<file path="src/rtl/mul_div_pkg.sv">
`default_nettype none
// +----------------------------------------------------------------------+
// | Module   : mul_div_pkg                                               |
// | Brief    : Shared op codes, FSM state encoding and width constant    |
// |            for the iterative multiply/divide unit.                   |
// | Revision : 1.0 - initial release                                     |
// +----------------------------------------------------------------------+
package mul_div_pkg;

  // Operand/result width; the unit performs exactly W iterations.
  localparam int W = 16;

  typedef enum logic [1:0] {
    OP_MUL  = 2'b00,  // low half of product
    OP_MULH = 2'b01,  // high half of product
    OP_DIV  = 2'b10,  // quotient
    OP_REM  = 2'b11   // remainder
  } op_e;

  typedef enum logic [1:0] {
    ST_IDLE = 2'd0,
    ST_RUN  = 2'd1,
    ST_DONE = 2'd2
  } state_e;

  // Divide-family ops share bit 1 of the op code.
  function automatic logic op_is_div(input logic [1:0] op);
    return op[1];
  endfunction

endpackage
`default_nettype wire

</file>
<file path="src/rtl/mul_div_step.sv">
`default_nettype none
// +----------------------------------------------------------------------+
// | Module   : mul_div_step                                              |
// | Brief    : One combinational iteration of shift-add multiply or      |
// |            restoring division on a 2W+1 bit accumulator.             |
// | Revision : 1.0 - initial release                                     |
// +----------------------------------------------------------------------+
module mul_div_step #(
  parameter int W = 16
) (
  input  logic           is_div,
  input  logic [2*W:0]   acc,
  input  logic [W-1:0]   operand,
  output logic [2*W:0]   acc_next,
  output logic           bit_out
);

  // Multiply view: acc = {upper (W+1), multiplier (W)}.
  logic [W:0]   w_upper;
  logic [W:0]   w_sum;
  logic [2*W:0] w_mul_full;
  // Divide view: acc = {remainder (W+1), dividend/quotient (W)}.
  logic [2*W:0] w_shifted;
  logic [W:0]   w_rem_s;
  logic         w_ge;

  assign w_upper    = acc[2*W:W];
  assign w_sum      = acc[0] ? (w_upper + {1'b0, operand}) : w_upper;
  assign w_mul_full = {w_sum, acc[W-1:0]};

  assign w_shifted  = {acc[2*W-1:0], 1'b0};
  assign w_rem_s    = w_shifted[2*W:W];
  assign w_ge       = (w_rem_s >= {1'b0, operand});

  // Select the iteration result; the quotient bit is returned separately
  // and the low bit of the divide accumulator is left zero for the caller.
  always_comb begin
    acc_next = w_mul_full >> 1;
    bit_out  = acc[0];
    if (is_div) begin
      acc_next = {(w_ge ? (w_rem_s - {1'b0, operand}) : w_rem_s), w_shifted[W-1:0]};
      bit_out  = w_ge;
    end
  end

endmodule
`default_nettype wire

</file>
<file path="src/rtl/mul_div_unit.sv">
`default_nettype none
// +----------------------------------------------------------------------+
// | Module   : mul_div_unit                                              |
// | Brief    : Iterative W-bit multiply/divide execute unit. Accepts an  |
// |            op in IDLE or DONE, iterates W cycles, spends one cycle   |
// |            forming the result, then pulses done/we for one cycle.    |
// |            Optional: MUL_DIV_SIGNED_OPS_EN enables two's-complement  |
// |            operands when signed_op=1.                                |
// | Revision : 1.0 - initial release                                     |
// +----------------------------------------------------------------------+
module mul_div_unit
  import mul_div_pkg::*;
#(
  parameter int W  = mul_div_pkg::W,
  parameter int AW = 3
) (
  input  logic          clk,
  input  logic          rst_n,
  input  logic          start,
  input  logic [1:0]    op,
  input  logic          signed_op,
  input  logic [W-1:0]  a,
  input  logic [W-1:0]  b,
  input  logic [AW-1:0] waddr_in,
  output logic          busy,
  output logic          done,
  output logic          we,
  output logic [AW-1:0] waddr,
  output logic [W-1:0]  result
);

  // Counter reaches W after the last iteration, so it needs one extra bit.
  localparam int CW = $clog2(W) + 1;

  state_e         r_state;
  state_e         w_state_next;
  logic [CW-1:0]  r_count;
  logic [2*W:0]   r_acc;
  logic [W-1:0]   r_operand;
  op_e            r_op;
  logic           r_neg_main;
  logic           r_neg_rem;
  logic [AW-1:0]  r_waddr;
  logic [W-1:0]   r_result;

  logic           w_accept;
  logic           w_last;
  logic           w_is_div;
  logic [2*W:0]   w_step_acc;
  logic           w_step_bit;
  logic [2*W:0]   w_acc_iter;
  logic           w_sa;
  logic           w_sb;
  logic [W-1:0]   w_mag_a;
  logic [W-1:0]   w_mag_b;
  logic           w_neg_main;
  logic [2*W-1:0] w_prod;
  logic [W-1:0]   w_quo;
  logic [W-1:0]   w_rem;
  logic [W-1:0]   w_final;

`ifdef MUL_DIV_SIGNED_OPS_EN
  assign w_sa = signed_op & a[W-1];
  assign w_sb = signed_op & b[W-1];
`else
  logic w_unused_signed_op;
  assign w_unused_signed_op = signed_op;
  assign w_sa = 1'b0;
  assign w_sb = 1'b0;
`endif

  // The core always works on magnitudes; signs are reapplied at the end.
  assign w_mag_a = w_sa ? -a : a;
  assign w_mag_b = w_sb ? -b : b;
  // A zero divisor keeps the all-ones quotient unsigned.
  assign w_neg_main = (w_sa ^ w_sb) & (|b);

  assign w_accept = start & ((r_state == ST_IDLE) | (r_state == ST_DONE));
  assign w_last   = (r_count == CW'(W));
  assign w_is_div = op_is_div(r_op);

  mul_div_step #(.W(W)) u_step (
    .is_div   (w_is_div),
    .acc      (r_acc),
    .operand  (r_operand),
    .acc_next (w_step_acc),
    .bit_out  (w_step_bit)
  );

  assign w_acc_iter = w_is_div ? {w_step_acc[2*W:1], w_step_bit} : w_step_acc;

  assign w_prod = r_neg_main ? -r_acc[2*W-1:0] : r_acc[2*W-1:0];
  assign w_quo  = r_neg_main ? -r_acc[W-1:0]   : r_acc[W-1:0];
  assign w_rem  = r_neg_rem  ? -r_acc[2*W-1:W] : r_acc[2*W-1:W];

  // Pick the half or quotient/remainder requested by the latched op.
  always_comb begin
    w_final = w_prod[W-1:0];
    unique case (r_op)
      OP_MUL:  w_final = w_prod[W-1:0];
      OP_MULH: w_final = w_prod[2*W-1:W];
      OP_DIV:  w_final = w_quo;
      OP_REM:  w_final = w_rem;
      default: w_final = w_prod[W-1:0];
    endcase
  end

  // Control FSM state register.
  always_ff @(posedge clk or negedge rst_n) begin
    if (!rst_n) r_state <= ST_IDLE;
    else        r_state <= w_state_next;
  end

  // Next-state logic; start is only honoured in IDLE and DONE.
  always_comb begin
    w_state_next = r_state;
    unique case (r_state)
      ST_IDLE: if (start) w_state_next = ST_RUN;
      ST_RUN:  if (w_last) w_state_next = ST_DONE;
      ST_DONE: w_state_next = start ? ST_RUN : ST_IDLE;
      default: w_state_next = ST_IDLE;
    endcase
  end

  // Datapath: latch operands on accept, iterate in RUN, load result on exit.
  always_ff @(posedge clk or negedge rst_n) begin
    if (!rst_n) begin
      r_count    <= '0;
      r_acc      <= '0;
      r_operand  <= '0;
      r_op       <= OP_MUL;
      r_neg_main <= 1'b0;
      r_neg_rem  <= 1'b0;
      r_waddr    <= '0;
      r_result   <= '0;
    end else if (w_accept) begin
      r_count    <= '0;
      r_acc      <= {{(W+1){1'b0}}, w_mag_a};
      r_operand  <= w_mag_b;
      r_op       <= op_e'(op);
      r_neg_main <= w_neg_main;
      r_neg_rem  <= w_sa;
      r_waddr    <= waddr_in;
    end else if (r_state == ST_RUN) begin
      if (w_last) begin
        r_result <= w_final;
      end else begin
        r_acc   <= w_acc_iter;
        r_count <= r_count + CW'(1);
      end
    end
  end

  assign busy   = (r_state == ST_RUN);
  assign done   = (r_state == ST_DONE);
  assign we     = done;
  assign waddr  = r_waddr;
  assign result = r_result;

endmodule
`default_nettype wire

</file>
<file path="config.mk">
export PLATFORM = ihp-sg13g2
export DESIGN_NAME = mul_div_unit
export DESIGN_NICKNAME = d
export VERILOG_FILES = /design/src/rtl/mul_div_pkg.sv /design/src/rtl/mul_div_step.sv /design/src/rtl/mul_div_unit.sv
export SDC_FILE = /design/constraint.sdc
export NUM_CORES = 1
export LEC_CHECK = 0
export ABC_AREA = 1
export ABC_CLOCK_PERIOD_IN_PS = 5250
export BUFFER_PORTS_ARGS = -buffer_cell sg13g2_buf_2
export CAP_MARGIN = 25
export CORE_ASPECT_RATIO = 1.75
export CORE_MARGIN = 25
export CORE_UTILIZATION = 50
export DETAILED_ROUTE_END_ITERATION = 6
export PLACE_DENSITY = 0.71
export SETUP_SLACK_MARGIN = 0.5
export SYNTH_ARGS = -nofsm -noshare
export SYNTH_HDL_FRONTEND = slang
export SYNTH_SLANG_ARGS = --single-unit
</file>
<file path="constraint.sdc">
create_clock -name clk -period 5.25 [get_ports clk]
set_clock_uncertainty 0.2 [all_clocks]
set_input_delay 1.05 -clock clk [delete_from_list [all_inputs] [get_ports clk]]
set_output_delay 1.05 -clock clk [all_outputs]
set_load 0.05 [all_outputs]
</file>
==> flow_summary.yaml, run 1 <==
status:
  status: "complete, but fails checks"
  violations: "max-fanout violations"
global_routing:
  grt_usage_pct: 7.602
  grt_start_max_net_pins: 17
  gr-total-overflow: 0
  grt_pass1_vias: 4913
  grt_pass1_wl_mm: 31.29
  antenna_found_initial: 0
drt:
  routed-wl-metal4_um: 777
  via_per_inst: 6.187
  drt_first_iter_violations: 322
  wl_metal2_mm: 11.00
  dr.max_layer_used: "Metal5"
  wl_metal3_mm: 7.916
  wl_per_cell_um: 24.08
  vias: 5061
  antenna_left: 0
  drc: 0
  wl_mm: 19.70
  drt_pass1_iterations: 4
cts:
  cts_root_buf: "buf_8"
  clkSinkCount: 77
  cts_setup_buffers: 0
  postCtsResizedCells: 0
  ctsHoldBuffers: 0
  cts_max_path_buffers: 2
  cts_inserted_buffers: 17
  insertion_delay_ns: 0.29
  h-tree-depth: 4
  tritoncts: "built"
  cts.clk_slew.worst_paths_ns: 0.03
critical_path:
  end_kind: "register"
  reg2reg_depth: 24
  reg2reg_to: "r_acc[0]"
  worst-endpoint-required_ns: 5.21
  crit_fanout: 7
  crit_type: "register to register"
  start_kind: "register"
  rr_startpoint: "r_acc[16]"
  crit_arrival_ns: 2.87
  rrSetupSlack_ns: 2.34
die:
  die_x_um: 154.7
  die_h_um: 233.1
  start_util_pct: 50.71
  taps: 0
  fp-row-count: 48
  coreArea_mm2: 0.01890
  die_area_mm2: 0.03606
  ios: 63
synth:
  synthCells: 725
  synth_warnings: 1
  syn_nets: 766
  ys_ff_latch: 77
  ys_types: 30
  synth.avg_cell_area_um2: 13.22
  syn_area_mm2: 0.009584
  yosysSeqAreaShare_pct: 39.36
  synthTopCellsByArea: "dfrbpq_1, nand2_1, o21ai_1, a21oi_1, nand3_1"
  synth_top_area_share_pct: 39.36
  synth_largest_area_cell: "dfrbpq_1"
  ys.flop_type: "dfrbpq_1"
min_path:
  hold_end: "r_acc[4]"
  hold_path_startpoint: "r_acc[4]"
  hold_class: "register to register"
  worstHoldPathCells: 2
flow_run:
  cap_violations: 0
sta:
  timing.final.crit_period_ns: 2.907
  setup_viol: 0
  worstMarginPinSlew_ns: 0.2659
  post-route-period-util_pct: 55.38
  hold_viol_final: 0
  timing.fmax_mhz: 344.0
  tns_ns: 0
  rsz0062_at_grt: "no"
  finalMaxSlewViolations: 0
  drv_fanout: 1
  slew_headroom_pct: 89.40
  hold_ws_ns: 0.1036
placement:
  io_buffers: 61
  hpwl_mm: 15.37
  gp_congestion: 0.5072
finish:
  drive_above_1_share_pct: 11.98
  areaGrowthSynthToFinish_pct: 12.12
  final_common_cell: "nand2_1"
  mostFrequentLayoutCells: "nand2_1, o21ai_1, a21oi_1, dfrbpq_1, inv_1"
  diodes: 0
  fin_nets: 858
power:
  cellLeakagePower_uw: 0.5704
  power_density_mw_per_mm2: 336.6
  ir_drop_uv: 3807
[registers in the layout (all words and copies together), names as in the netlist]
signal / cells
r_acc: 33
r_state: 2
r_op: 2
r_operand: 16
result: 16
waddr: 3
r_count: 5
[worst max path at each step]
stage | cells past startpoint | startpoint | endpoint | slack (ns)
floorplan | 25 | r_acc[16] | r_acc[16] | 3.09
global placement | 24 | r_acc[16] | r_acc[22] | 2.44
detailed placement | 24 | r_acc[16] | r_acc[0] | 2.40
CTS | 24 | r_acc[16] | r_acc[0] | 2.37
global route | 24 | r_acc[16] | r_acc[22] | 2.08
finish | 24 | r_acc[16] | r_acc[0] | 2.34
[Yosys cell counts (2+ instances only)]
| cell | n |
|---|---|
| nand2_1 | 160 |
| o21ai_1 | 87 |
| a21oi_1 | 77 |
| dfrbpq_1 | 77 |
| inv_1 | 72 |
| nand3_1 | 47 |
| nor2_1 | 39 |
| buf_1 | 29 |
| nor2b_1 | 22 |
| mux2_1 | 21 |
| xnor2_1 | 16 |
| buf_8 | 11 |
| nand2_2 | 11 |
| xor2_1 | 11 |
| a22oi_1 | 10 |
| buf_4 | 7 |
| nand2b_1 | 6 |
| and2_1 | 3 |
| inv_2 | 3 |
| a21o_1 | 2 |
| dlygate4sd2_1 | 2 |
| nor2_2 | 2 |
| nor3_1 | 2 |
| or2_1 | 2 |
[metal layers]
layer / global-route usage (%) / vias up
Metal1: - / 2600
Metal3: 10.70 / 160
Metal4: 0.05036 / 2
Metal5: 0 / -
Metal2: 20.80 / 2299
[worst max-delay path, stage by stage (launching register included)]
cell	delay [ns]
dfrbpq_1	0.26
nor2_2	0.08
o21ai_1	0.17
nand2_2	0.08
nand2_2	0.05
nand2_2	0.06
nand3_1	0.06
nand3_1	0.12
nand2_2	0.06
nand3_1	0.12
nand2_2	0.06
nand3_1	0.12
nand2_2	0.06
nand3_1	0.13
nand2_2	0.06
nand3_1	0.13
nand2_2	0.06
nand3_1	0.11
nand2_2	0.11
buf_1	0.18
inv_4	0.06
buf_1	0.13
nand2_1	0.08
nand3_1	0.11
a22oi_1	0.10
[final cells by class]
cell class              instances  area [um^2]
flip-flops and latches         77         3772
inverters                      76        424.6
multi-input cells             523         4786
repair buffers                122        996.1
clock buffers                  17        749.3
fillers                      1066         8154
clock inverters                 3        16.33
[cells by family (layout without fill, tap and decap cells)]
kind of cell | after synthesis | count (layout) | share of synthesized area [%]
compound gates | 176 | 176 | 16.92
xor+xnor | 27 | 27 | 4.090
buf+inv | 125 | 218 | 10.70
flops | 77 | 77 | 39.36
mux | 21 | 21 | 3.976
simple gates | 299 | 299 | 24.95
[through the flow]
| step | setup WS [ns] | instance area (um^2) | util [%] | power (uW) | instances |
|---|---|---|---|---|---|
| floorplan | 3.088 | 9584 | - | 2636 | 725 |
| global placement | 2.444 | 9979 | 52.80 | 2897 | 798 |
| detailed placement | 2.398 | 9979 | 52.80 | 2933 | 798 |
| CTS | 2.375 | 10740 | 56.85 | 3611 | 818 |
| global route | 2.083 | 10740 | 56.85 | 3865 | 818 |
| finish | 2.343 | 10740 | 56.85 | 3617 | 818 |
[power by group]
part	internal, uW	total (uW)	switching (uW)
Clock	457	659	202
Sequential	1160	1340	170
Combinational	599	1620	1020
Power figures use the tool's default switching activity.
==> run 2: changes to the inputs <==
Settings changed: ABC_CLOCK_PERIOD_IN_PS 5250 to 2710.
Clock period 5.25 ns to 2.71 ns, I/O delays scaled along.
==> run 2 against run 1 <==
  * The flow still finishes with violations (max-fanout violations)
  * Clock-buffer cell count is the same
  * Global-route usage is 0.64 points higher
  * Via count rose by 13%
  * Final cell count grew 14%
  * Flip-flop and latch count is the same
  * Die area is the same
  * Fmax grew 8.8%
==> flow_summary.yaml, run 2 (synthesis results as in run 1) <==
critical_path:
  end_kind: "register"
  reg2reg_depth: 30
  slowest_stage: "dfrbpq_2"
  crit_fanout: 3
  worst-endpoint-required_ns: 2.69
  crit_arrival_ns: 2.65
  crit_top_cell: "buf_1"
  crit_type: "register to register"
  critPathMaxStageDelay_ns: 0.20
  start_kind: "register"
finish:
  mostFrequentLayoutCells: "buf_1, nand2_1, o21ai_1, inv_1, dfrbpq_1"
  areaGrowthSynthToFinish_pct: 22.40
  max_flop_register: "r_acc"
  fillers: 1004
  largest_register_ffs: 33
  final_common_cell: "buf_1"
  fin_nets: 971
  drive_above_1_share_pct: 14.50
  diodes: 0
sta:
  timing.final.crit_period_ns: 2.671
  timing.fmax_mhz: 374.4
  hold_viol_final: 0
  worstMarginPinSlew_ns: 0.2928
  slew_headroom_pct: 88.32
  drv_fanout: 1
  post-route-period-util_pct: 98.57
  rsz0062_at_grt: "yes"
  setup_viol: 0
  setup_slack_ns: 0.03877
  finalMaxSlewViolations: 0
drt:
  via_per_inst: 6.148
  vias: 5724
  drt_first_iter_violations: 424
  wl_mm: 21.98
  drt_pass1_iterations: 5
  drc: 0
  wl_per_cell_um: 23.61
  antenna_left: 0
global_routing:
  grt_pass1_vias: 5320
  gr-total-overflow: 0
  grt_usage_pct: 8.242
  grt_start_max_net_pins: 17
  antenna_found_initial: 0
  grt_pass1_wl_mm: 33.90
die:
  ios: 63
  die_x_um: 154.7
  die_area_mm2: 0.03606
  die_h_um: 233.1
  start_util_pct: 50.71
  coreArea_mm2: 0.01890
  fp-row-count: 48
  taps: 0
cts:
  cts.clk_slew.worst_paths_ns: 0.03
  h-tree-depth: 4
  cts_root_buf: "buf_8"
  cts_inserted_buffers: 17
  tritoncts: "built"
  clkSinkCount: 77
  ctsHoldBuffers: 0
  cts_max_path_buffers: 2
  insertion_delay_ns: 0.29
min_path:
  worstHoldPathCells: 2
  hold_class: "register to register"
status:
  status: "complete, but fails checks"
  violations: "max-fanout violations"
flow_run:
  cap_violations: 0
placement:
  gp_congestion: 0.5059
  hpwl_mm: 16.01
  dp_slack_ns: 0.06381
  io_buffers: 61
==> run 2: through the flow <==
stage	std cells	TNS [ns]	utilization [%]	instance area, um^2	hold WS (ns)
after floorplan	725	0	-	9584	0.07488
after global placement	803	0	53.01	10020	0.08874
after detailed placement	803	0	53.01	10020	0.09650
after CTS	919	0	61.18	11560	0.1058
after global routing	931	-1.969	62.07	11730	0.1214
final	931	0	62.07	11730	0.1081
==> run 2: path summary, 6_finish.rpt <==
| kind | from | endpoint | slack (ns) |
|---|---|---|---|
| setup / recovery | r_operand[0] | r_acc[25] | 0.04 |
| hold / removal | r_acc[6] | r_acc[6] | 0.11 |
| setup reg to reg | r_operand[0] | r_acc[25] | 0.04 |
| hold reg to reg | r_acc[6] | r_acc[6] | 0.11 |
| max in group asynchronous | rst_n | result[2] | 1.28 |
| min in group asynchronous | rst_n | result[13] | 0.28 |
==> run 2: worst max-delay path, delay by kind of cell, from the launching register on <==
family	cells	cell delay, ns
buffers and inverters	14	0.92
AO/OA/AOI/OAI	3	0.28
AND/OR/NAND/NOR	13	0.97
flip-flops	1	0.20
==> run 2: timing repair <==
| item | CTS | global route |
|---|---|---|
| setup endpoints to repair | 18 | 18 |
| setup buffers | 96 | 12 |
| gates resized for setup | 17 | 23 |
| gates cloned | 0 | 0 |
| pin swaps | 9 | 17 |
==> run 2: final cells by class <==
class	count	area (um^2)	share of cell area (%)
multi-input combinational	523	4868	41.50
inverter	76	431.8	3.681
timing repair buffer	235	1885	16.07
clock buffer	17	749.3	6.388
clock inverter	3	16.33	0.1392
sequential	77	3779	32.22
==> run 2: per-layer routing <==
| metal | global-route usage, % | routed length [um] |
|---|---|---|
| Metal5 | 0 | 3 |
| Metal4 | 0.5539 | 1984 |
| Metal3 | 10.68 | 8256 |
| Metal2 | 23.24 | 11740 |
Power of run 2 is not shown: default switching activity piles up to over one toggle a cycle in this logic, so the estimate is an artifact.
